--- src/rtl/receptor_serie_4b.sv ---
// Serial-to-parallel frame receiver: start bit, 4 data bits LSB first, stop bit.
// Feeds a 4-bit parallel register: Q drives its D and valid drives its enable.
module receptor_serie_4b #(
  parameter int DIV = 4
) (
  input  logic       clk,
  input  logic       rst,
  input  logic       en,
  input  logic       rx,
  output logic [3:0] Q,
  output logic       valid,
  output logic       err,
  output logic       busy
);

  localparam int CNT_W = (DIV > 2) ? $clog2(DIV) : 1;
  localparam logic [CNT_W-1:0] HALF_LAST = CNT_W'(DIV / 2 - 1);
  localparam logic [CNT_W-1:0] BIT_LAST  = CNT_W'(DIV - 1);

  localparam logic [1:0] IDLE  = 2'd0;
  localparam logic [1:0] START = 2'd1;
  localparam logic [1:0] DATA  = 2'd2;
  localparam logic [1:0] STOP  = 2'd3;

  logic             rx_m;
  logic             rx_s;
  logic [1:0]       state;
  logic [CNT_W-1:0] cnt;
  logic [1:0]       idx;
  logic [3:0]       sh;

  // NOTE: the synchronizer resets to 1 (idle line) so leaving reset can never look like a start bit.
  always_ff @(posedge clk or negedge rst) begin
    if (!rst) begin
      rx_m <= 1'b1;
      rx_s <= 1'b1;
    end else begin
      rx_m <= rx;
      rx_s <= rx_m;
    end
  end

  // NOTE: all state uses non-blocking assignments so every flop updates from pre-edge values.
  always_ff @(posedge clk or negedge rst) begin
    if (!rst) begin
      state <= IDLE;
      cnt   <= '0;
      idx   <= '0;
      sh    <= '0;
      Q     <= '0;
      valid <= 1'b0;
      err   <= 1'b0;
    end else begin
      valid <= 1'b0;
      err   <= 1'b0;
      case (state)
        IDLE: begin
          cnt <= '0;
          idx <= '0;
          if (en && !rx_s) state <= START;
        end

        // Half a bit in: confirm the start bit is still low, otherwise treat it as a glitch.
        START: begin
          if (cnt == HALF_LAST) begin
            cnt   <= '0;
            idx   <= '0;
            state <= rx_s ? IDLE : DATA;
          end else begin
            cnt <= cnt + 1'b1;
          end
        end

        DATA: begin
          if (cnt == BIT_LAST) begin
            sh  <= {rx_s, sh[3:1]};
            cnt <= '0;
            idx <= idx + 2'd1;
            if (idx == 2'd3) state <= STOP;
          end else begin
            cnt <= cnt + 1'b1;
          end
        end

        STOP: begin
          if (cnt == BIT_LAST) begin
            cnt   <= '0;
            state <= IDLE;
            if (rx_s) begin
              Q     <= sh;
              valid <= 1'b1;
            end else begin
              err <= 1'b1;
            end
          end else begin
            cnt <= cnt + 1'b1;
          end
        end

        default: state <= IDLE;
      endcase
    end
  end

  assign busy = (state != IDLE);

endmodule

--- config.mk ---
export PLATFORM = asap7
export DESIGN_NAME = receptor_serie_4b
export DESIGN_NICKNAME = d
export VERILOG_FILES = /design/src/rtl/receptor_serie_4b.sv
export SDC_FILE = /design/constraint.sdc
export NUM_CORES = 1
export LEC_CHECK = 0
export BUFFER_PORTS_ARGS = -buffer_cell BUFx2_ASAP7_75t_R
export CAP_MARGIN = 5
export CORE_MARGIN = 1
export CORE_UTILIZATION = 56
export CORNER = TC
export DETAILED_ROUTE_END_ITERATION = 10
export MAX_ROUTING_LAYER = M5
export PLACE_DENSITY_LB_ADDON = 0.3
export SKIP_LAST_GASP = 1
export SYNTH_ARGS = -nofsm -noshare
export SYNTH_HDL_FRONTEND = slang
export SYNTH_SLANG_ARGS = --single-unit
--- constraint.sdc ---
# times in ps, capacitances in fF
create_clock -name clk -period 260 [get_ports clk]
set_clock_uncertainty 5 [all_clocks]
set_input_delay 52 -clock clk [delete_from_list [all_inputs] [get_ports clk]]
set_output_delay 52 -clock clk [all_outputs]
set_load 5 [all_outputs]
==> reports/metrics.cfg, run 1 <==
[pwr]
p_leak_uw = 0.009804
p_per_area_nw_per_um2 = 24130
peakVddDrop_uv = 7686

[worst_setup_path]
path_cells = BUFx6f, NAND2x1, BUFx3
path_buf_inv = 2
reg2reg_to = Q[3]$_DFFE_PN0P_
startpoint_type = flip-flop
cpLargestDelayFamily = flip-flops
slowest_delay_ps = 70
r2r-start = state[0]$_DFFE_PN0P_
reg2reg_depth = 4
cp_max_fo = 14
cp_data_required_time_ps = 203
crit_type = flip-flop to output pin
crit_arrival_ps = 195
reg2reg_setup_slack_ps = 35
critPathSlowestCell = DFFASRHQNx1
end_kind = output pin

[route]
drt_pre_antenna_iters = 3
wl_m3_um = 97
wl_um = 193
drtAntennaViolNets = 0
detail_route.wl_per_cell_um = 1.304
vias_per_cell = 5.399
dr_wl_m4_um = 13
route.detailed.drc = 0
drtIter0Drc = 28
vias = 799
drt-m2-wl_um = 75
maxUsedRoutingLayer = M5

[yosys]
synth.cell_area_sq_um = 12.74
synth_cell_types = 27
ys_warn_count = 1
ys_ff_latch = 18
postSynthCellCount = 81
ys_seq_area_share_pct = 53.55
avgSynthCellArea_sq_um = 0.1573

[cells_and_area]
final_layout_size_suffix_gt1_share_pct = 30.70
synthToLayoutAreaGrowth_pct = 23.91
most-common-layout-cells = DFFASRHQNx1 (18), TIEHIx1 (18), INVx1 (15)
nets = 119
fill_cells = 106
design_area_sq_um = 15.79
diodes = 0

[run]
maxCapViolCount = 0

[timing]
fin_crit_sh_pct = 96.96
finalHoldViolations = 0
finalSetupViolCount = 0
worst_slew_pin_slew_ps = 77.60
slew_headroom_pct = 75.75
finalWorstSetupSlack_ps = 7.916
period_needed_ps = 252.1
final-max-slew-violation-count = 0
setup-tns-final_ps = 0
fmax_mhz = 3967
rsz0062_at_grt = false

[global_route]
grt-ovfl-total = 0
grt_max_degree = 19
grt_pass1_wl_um = 339
grt_pass1_vias = 751
grt_use_total_pct = 8.014

[die]
coreArea_sq_um = 21.56
num_rows = 17
die_h_um = 6.770
fp.dieW_um = 6.770
start_util_pct = 59.09
ios = 11
die-area_sq_um = 45.83

[placed_design]
place_ws_ps = 32.45
globalplace.congestion = 0.5045
dpl-instance-area_sq_um = 15.08
port-buffer-count = 10
dpl.hpwl_um = 149.6

[clock_network]
clk_latency_ps = 45
clk_pin_slew_ps = 32
htreeDepth = 1
cts_buffers = 3
cts_tree = done
root_buffer = BUFx2
cts.sink_count = 18
clockBufferDepth = 2

[outcome]
status = complete, no violations

[worst_hold_path]
hp-class = input port to asynchronous set/reset pin

area by class of cell:
class	count	area (sq um)	area share (%)
Multi-Input combinational cell	42	4.753	30.10
Inverter	16	0.7290	4.617
Sequential cell	18	6.823	43.21
Timing Repair Buffer	16	1.312	8.310
Tap cell	34	0.9914	6.279
Tie cell	18	0.7873	4.986
Clock buffer	4	0.3937	2.493
flip-flops by register name, summed over array words and instances (netlist names):
name	cells
rx_s	1
cnt	2
state	2
Q	4
idx	2
sh	4
err	1
valid	1
rx_m	1
how the worst max path moves through the flow:
stage	start	end	slack, ps	depth (start not counted)
after global placement	state[1]$_DFFE_PN0P_	Q[2]$_DFFE_PN0P_	36	3
after global routing	state[0]$_DFFE_PN0P_	busy	3	3
final	state[0]$_DFFE_PN0P_	busy	8	3
after detailed placement	state[1]$_DFFE_PN0P_	Q[2]$_DFFE_PN0P_	32	3
after floorplan	cnt[1]$_DFF_PN0_	Q[3]$_DFFE_PN0P_	47	4
after CTS	state[0]$_DFFE_PN0P_	busy	3	3
repair_timing:
action / in CTS / in global routing
hold endpoints to repair: 1 / 0
setup buffers: 1 / 1
hold buffers: 1 / 0
setup endpoints to repair: 1 / 1
gates resized for setup: 1 / 2
cloned: 0 / 0
cells by family (layout without fill, tap and decap cells):
family,count (synthesis),count (layout),synth area share [%]
compound gates,18,18,18.54
xor+xnor,2,2,2.517
buf+inv,20,36,8.810
flops,18,18,53.55
other cells,1,18,0.3432
simple gates,22,22,16.25
where the power goes:
group	switching, uW	internal (uW)	total, uW	leakage, uW
logic	102	85.9	187	0.00638
clock network	25.3	24.8	50.1	0.000443
registers	27.0	117	143	0.00298
total	154	227	381	0.00980
Yosys cell counts, drive strengths merged:
master,count,area (sq um)
AND2,5,0.4374
AND4,4,0.4082
AND5,1,0.1166
AO21,2,0.1750
AO22,1,0.1312
AO221,1,0.1458
AO31,1,0.2333
AOI21,8,0.9331
AOI221,1,0.2041
BUF,4,0.3937
DFFASRHQN,18,6.823
INV,16,0.7290
NAND2,2,0.1750
NOR2,4,0.3499
OA21,2,0.2041
OA211,1,0.1166
OA31,1,0.2187
OR2,2,0.1750
OR3,1,0.08748
OR4,2,0.2041
OR5,1,0.1166
TIEHI,1,0.04374
XNOR2,1,0.1604
XOR2,1,0.1604
layer usage:
metal,GRT usage [%],vias up
M3,11.87,28
M7,-,-
M1,-,314
M5,2.562,0
M2,13.98,448
M4,1.829,9
M6,-,0
through the flow:
step	cells	hold slack (ps)	total power, uW	utilization, %
after global placement	141	43.37	318.7	69.91
after detailed placement	141	43.23	321.2	69.91
final	148	3.434	381.1	73.23
after floorplan	98	20.33	295.5	-
after CTS	147	4.957	374.3	72.62
after global routing	148	3.314	394.7	73.23
Note: power is estimated with default switching activity, not from simulation.
==> inputs of run 2 (changes only) <==
CORE_UTILIZATION = 40   (was 56)
==> run 2 against run 1 <==
  * Wire length is 3.6% lower
  * Via count is 1.0% lower
  * Final area is 0.65% higher
  * Flip-flop and latch count stayed put
  * Critical path type unchanged
  * Critical endpoint unchanged
  * Largest cell class unchanged
  * Largest power group unchanged
  * Highest routed layer unchanged
==> reports/metrics.cfg, run 2 (synthesis gave the netlist of run 1 again) <==
[global_route]
grt_max_degree = 19  ; unchanged
grt_pass1_wl_um = 323  ; -4.7%
grt-ovfl-total = 0  ; unchanged
grt_pass1_vias = 724  ; -3.6%
grt_use_total_pct = 5.783  ; -2.2 points

[placed_design]
globalplace.congestion = 0.5067  ; +0.44%
dpl.hpwl_um = 140.9  ; -5.8%
port-buffer-count = 10  ; unchanged

[route]
drtAntennaViolNets = 0  ; unchanged
vias = 791  ; -1.0%
drt_pre_antenna_iters = 2  ; -1
drtIter0Drc = 17  ; -39%
vias_per_cell = 5.136  ; -4.9%
detail_route.wl_per_cell_um = 1.208  ; -7.4%
route.detailed.drc = 0  ; unchanged
wl_um = 186  ; -3.6%

[worst_setup_path]
crit_start = state[0]$_DFFE_PN0P_
endpoint = busy
path_cells = NAND2x1, BUFx2
critPathSlowestCell = DFFASRHQNx1
slowest_delay_ps = 84  ; +14 ps
reg2reg_setup_slack_ps = 36  ; about the same
crit_arrival_ps = 192  ; -3 ps
path_depth = 2  ; -1
cp_max_fo = 6  ; -8
reg2reg_depth = 4  ; unchanged
startpoint_type = flip-flop
cpLargestDelayFamily = flip-flops
end_kind = output pin
crit_type = flip-flop to output pin
path_buf_inv = 1  ; -1
r2r-start = state[1]$_DFFE_PN0P_
reg2reg_to = Q[1]$_DFFE_PN0P_
cp_data_required_time_ps = 203  ; about the same

[die]
fp.dieW_um = 7.644  ; +13%
num_rows = 20  ; +3
ios = 11  ; unchanged
die_h_um = 7.644  ; +13%
start_util_pct = 42.02  ; -17 points
die-area_sq_um = 58.43  ; +27%
coreArea_sq_um = 30.33  ; +41%

[clock_network]
cts.sink_count = 18  ; unchanged
cts_tree = done
htreeDepth = 1  ; unchanged
cts_buffers = 3  ; unchanged
clk_pin_slew_ps = 32  ; about the same
clk_latency_ps = 46  ; about the same
clockBufferDepth = 2  ; unchanged
post_cts_resize_count = 0  ; -1
root_buffer = BUFx2

[timing]
period_needed_ps = 249.3  ; -2.821 ps
final-max-slew-violation-count = 0  ; unchanged
finalSetupViolCount = 0  ; unchanged
finalHoldViolations = 0  ; unchanged
slew_headroom_pct = 74.78  ; -0.97 points
worst_slew_pin_slew_ps = 80.69  ; +3.098 ps
fin_crit_sh_pct = 95.87  ; -1.1 points
rsz0062_at_grt = false
fmax_mhz = 4012  ; +1.1%
setup-tns-final_ps = 0  ; unchanged

[pwr]
peakVddDrop_uv = 9547  ; +24%
p_per_area_nw_per_um2 = 23430  ; -2.9%
p_leak_uw = 0.009538  ; -2.7%
total_power_uw = 372.4  ; -2.3%

[cells_and_area]
most-common-layout-cells = DFFASRHQNx1 (18), TIEHIx1 (18), INVx1 (15)
synthToLayoutAreaGrowth_pct = 24.71
diodes = 0  ; unchanged
reg_top3 = Q x4, sh x4
nets = 119  ; unchanged
final_layout_size_suffix_gt1_share_pct = 30.70  ; unchanged

[outcome]
status = complete, no violations

[run]
maxCapViolCount = 0  ; unchanged

[worst_hold_path]
hp-class = input port to asynchronous set/reset pin

[run 2: changes by cell type in the layout (fill, tap and decap cells not counted)]
cell    before  now
BUFx2       13   14
BUFx6f       1    0
[run 2: stage by stage]
step / worst slack (ps) / std cells / instance area (sq um) / util [%] / hold WS [ps]
2_1_floorplan: 47.06 / 98 / 13.49 / - / 20.33
3_3_place_gp: 37.55 / 148 / 15.34 / 50.58 / 43.13
3_5_place_dp: 35.91 / 148 / 15.34 / 50.58 / 43.20
4_1_cts: 9.848 / 154 / 15.89 / 52.40 / 4.483
5_1_grt: 4.264 / 154 / 15.89 / 52.40 / 4.847
6_report: 10.74 / 154 / 15.89 / 52.40 / 4.090
[run 2: worst reg2reg max path, delay by kind of cell, from the launching register on]
kind                   cells  stage delay (ps)
buffers and inverters      1               31
DFF                        1               69
AOI/OAI and AO/OA          1               12
and+or+nand+nor            2               89
[run 2: report_power, final]
group / switching, uW / leakage, uW / internal [uW]
sequential: 31.9 / 0.00298 / 117
clock: 25.4 / 0.000443 / 24.8
combinational: 93.9 / 0.00612 / 79.8
[run 2: what timing repair did]
item / in CTS / in global routing
hold buffers: 1 / 0
setup endpoints to repair: 1 / 0
setup buffers: 1 / 0
hold endpoints to repair: 1 / 0
[run 2: area by class of cell]
| cell class | instances | area, sq um |
|---|---|---|
| flip-flops and latches | 18 | 6.823 |
| repair buffers | 16 | 1.239 |
| tie cells | 18 | 0.7873 |
| clock buffers | 4 | 0.3937 |
| well taps | 40 | 1.166 |
| multi-input cells | 42 | 4.753 |
| fillers | 166 | 14.43 |
| inverters | 16 | 0.7290 |
[run 2: worst min path at each step]
stage	start	to	slack, ps	cells past startpoint
6_report	rst	cnt[1]$_DFF_PN0_	4	1
5_1_grt	rst	cnt[1]$_DFF_PN0_	5	1
4_1_cts	rst	cnt[1]$_DFF_PN0_	4	1
3_5_place_dp	rx_m$_DFF_PN1_	rx_s$_DFF_PN1_	43	1
3_3_place_gp	rx_m$_DFF_PN1_	rx_s$_DFF_PN1_	43	1
2_1_floorplan	rst	rx_m$_DFF_PN1_	20	0
[run 2: metal layers]
metal | vias up | wire [um] | global-route usage, %
M1 | 314 | - | -
M2 | 420 | 69 | 9.701
M3 | 47 | 90 | 8.360
M4 | 10 | 18 | 1.343
M5 | 0 | 8 | 2.525
M6 | 0 | 0 | -
M7 | - | 0 | -
==> inputs of run 3 (changes only) <==
BUFFER_PORTS_ARGS = unset   (was -buffer_cell BUFx2_ASAP7_75t_R)
DONT_BUFFER_PORTS = 1   (was unset)
REMOVE_ABC_BUFFERS = 1   (was unset)
==> run 3 against run 2 <==
  * Wire length down 1.1%
  * Critical path depth up 1
  * Power down 0.90%
  * Clock power down 1%
  * Register-to-register slack better by 2 ps
  * Via count down 4.7%
  * Final area down 2.6%
  * Maximum frequency about the same
  * Largest power group unchanged
  * Global-route usage down 0.31 points
==> reports/metrics.cfg, run 3 (synthesis gave the netlist of run 1 again) <==
[timing]
period_needed_ps = 249.1  ; -0.2024 ps
final-max-slew-violation-count = 0  ; unchanged
fmax_mhz = 4015  ; about the same
finalHoldViolations = 0  ; unchanged
finalWorstSetupSlack_ps = 10.94  ; +0.2024 ps
slew_headroom_pct = 75.40  ; +0.62 points
whs_ps = 4.851  ; +0.7615 ps
fin_crit_sh_pct = 95.79  ; about the same
setup-tns-final_ps = 0  ; unchanged
rsz0062_at_grt = false
worst_slew_pin_slew_ps = 78.71  ; -1.981 ps
finalSetupViolCount = 0  ; unchanged

[placed_design]
dpl.hpwl_um = 139.5  ; -0.99%
placed_cells = 139  ; -6.1%
place_ws_ps = 35.58  ; -0.3274 ps
globalplace.congestion = 0.5120  ; +1.0%
port-buffer-count = 0  ; -10

[run]
maxCapViolCount = 0  ; unchanged

[route]
detail_route.wl_per_cell_um = 1.243  ; +2.9%
vias = 754  ; -4.7%
drtIter0Drc = 17  ; unchanged
drtAntennaViolNets = 0  ; unchanged
vias_per_cell = 5.095  ; -0.81%
route.detailed.drc = 0  ; unchanged
drt_pre_antenna_iters = 3  ; +1
wl_um = 184  ; -1.1%

[cells_and_area]
most-common-layout-cells = DFFASRHQNx1 (18), TIEHIx1 (18), INVx1 (15)
synthToLayoutAreaGrowth_pct = 21.51
diodes = 0  ; unchanged
final_layout_size_suffix_gt1_share_pct = 26.85  ; -3.8 points
nets = 113  ; -5.0%
final_cell_count_no_fill = 148  ; -3.9%
reg_top3 = Q x4, sh x4

[die]
die_h_um = 7.644  ; unchanged
ios = 11  ; unchanged
fp.dieW_um = 7.644  ; unchanged
num_rows = 20  ; unchanged
start_util_pct = 42.02  ; unchanged
die-area_sq_um = 58.43  ; unchanged
coreArea_sq_um = 30.33  ; unchanged

[clock_network]
post_cts_resize_count = 0  ; unchanged
clk_latency_ps = 45  ; about the same
clk_pin_slew_ps = 31  ; about the same
cts_tree = done
root_buffer = BUFx2
htreeDepth = 1  ; unchanged
cts_buffers = 3  ; unchanged
clockBufferDepth = 2  ; unchanged
cts.sink_count = 18  ; unchanged

[worst_setup_path]
startpoint_type = flip-flop
crit_arrival_ps = 192  ; about the same
crit_type = flip-flop to output pin
cp_max_fo = 11  ; +5
cp_data_required_time_ps = 203  ; about the same
end_kind = output pin

[worst_hold_path]
hp-class = input port to asynchronous set/reset pin

[global_route]
grt-ovfl-total = 0  ; unchanged
grt_pass1_wl_um = 312  ; -3.4%
grt_pass1_vias = 733  ; +1.2%
grt_max_degree = 19  ; unchanged
grt_use_total_pct = 5.477  ; -0.31 points

[pwr]
p_leak_uw = 0.008993  ; -5.7%
peakVddDrop_uv = 10860  ; +14%
p_per_area_nw_per_um2 = 23830  ; +1.7%

[outcome]
status = complete, no violations

run 3: cell types whose count changed in the layout (fill, tap and decap cells not counted):
cell | previous run | this run
BUFx2 | 14 | 6
BUFx3 | 5 | 7
run 3: worst paths after layout:
path / start / endpoint / slack [ps] / cells past startpoint
setup / recovery: state[0]$_DFFE_PN0P_ / busy / 11 / 3
setup reg to reg: cnt[1]$_DFF_PN0_ / Q[1]$_DFFE_PN0P_ / 37 / 3
hold reg to reg: rx_m$_DFF_PN1_ / rx_s$_DFF_PN1_ / 41 / 1
hold / removal: rst / Q[1]$_DFFE_PN0P_ / 5 / 1
max in group asynchronous: rst / rx_m$_DFF_PN1_ / 199 / 1
min in group clk: rx / rx_m$_DFF_PN1_ / 14 / 2
run 3: where the power goes:
part           switching (uW)  internal, uW
registers                29.3           117
logic                    94.9          78.6
clock network            24.8          24.8
run 3: cell type report:
class                           count  area, sq um
Timing Repair Buffer               10       0.8311
Clock buffer                        4       0.3937
Fill cell                         154        14.84
Sequential cell                    18        6.823
Tap cell                           40        1.166
Inverter                           16       0.7290
Multi-Input combinational cell     42        4.753
Tie cell                           18       0.7873
run 3: routing by layer:
layer | up-vias | routed length, um | GRT usage (%)
M7 | - | 0 | -
M6 | 0 | 0 | -
M5 | 0 | 4 | 1.804
M4 | 7 | 14 | 1.837
M3 | 24 | 95 | 8.468
M2 | 421 | 71 | 8.540
M1 | 302 | - | -
run 3: repair_timing:
action,4_1_cts,5_1_grt
endpoints found under the setup margin,1,1
setup buffers,1,1
hold buffers,3,0
endpoints found under the hold margin,19,0
run 3: metrics by stage:
| stage | total power [uW] | util (%) | instance area [sq um] |
|---|---|---|---|
| detailed placement | 314.1 | 48.46 | 14.70 |
| global route | 382.5 | 51.06 | 15.48 |
| floorplan | 281.7 | - | 13.09 |
| global placement | 312.0 | 48.46 | 14.70 |
| CTS | 367.8 | 50.77 | 15.40 |
| finish | 369.0 | 51.06 | 15.48 |
run 3: worst max-delay path, stage by stage (launching register included):
cell	delay (ps)
DFFASRHQNx1	67
BUFx3	34
NAND2x1	18
BUFx3	26
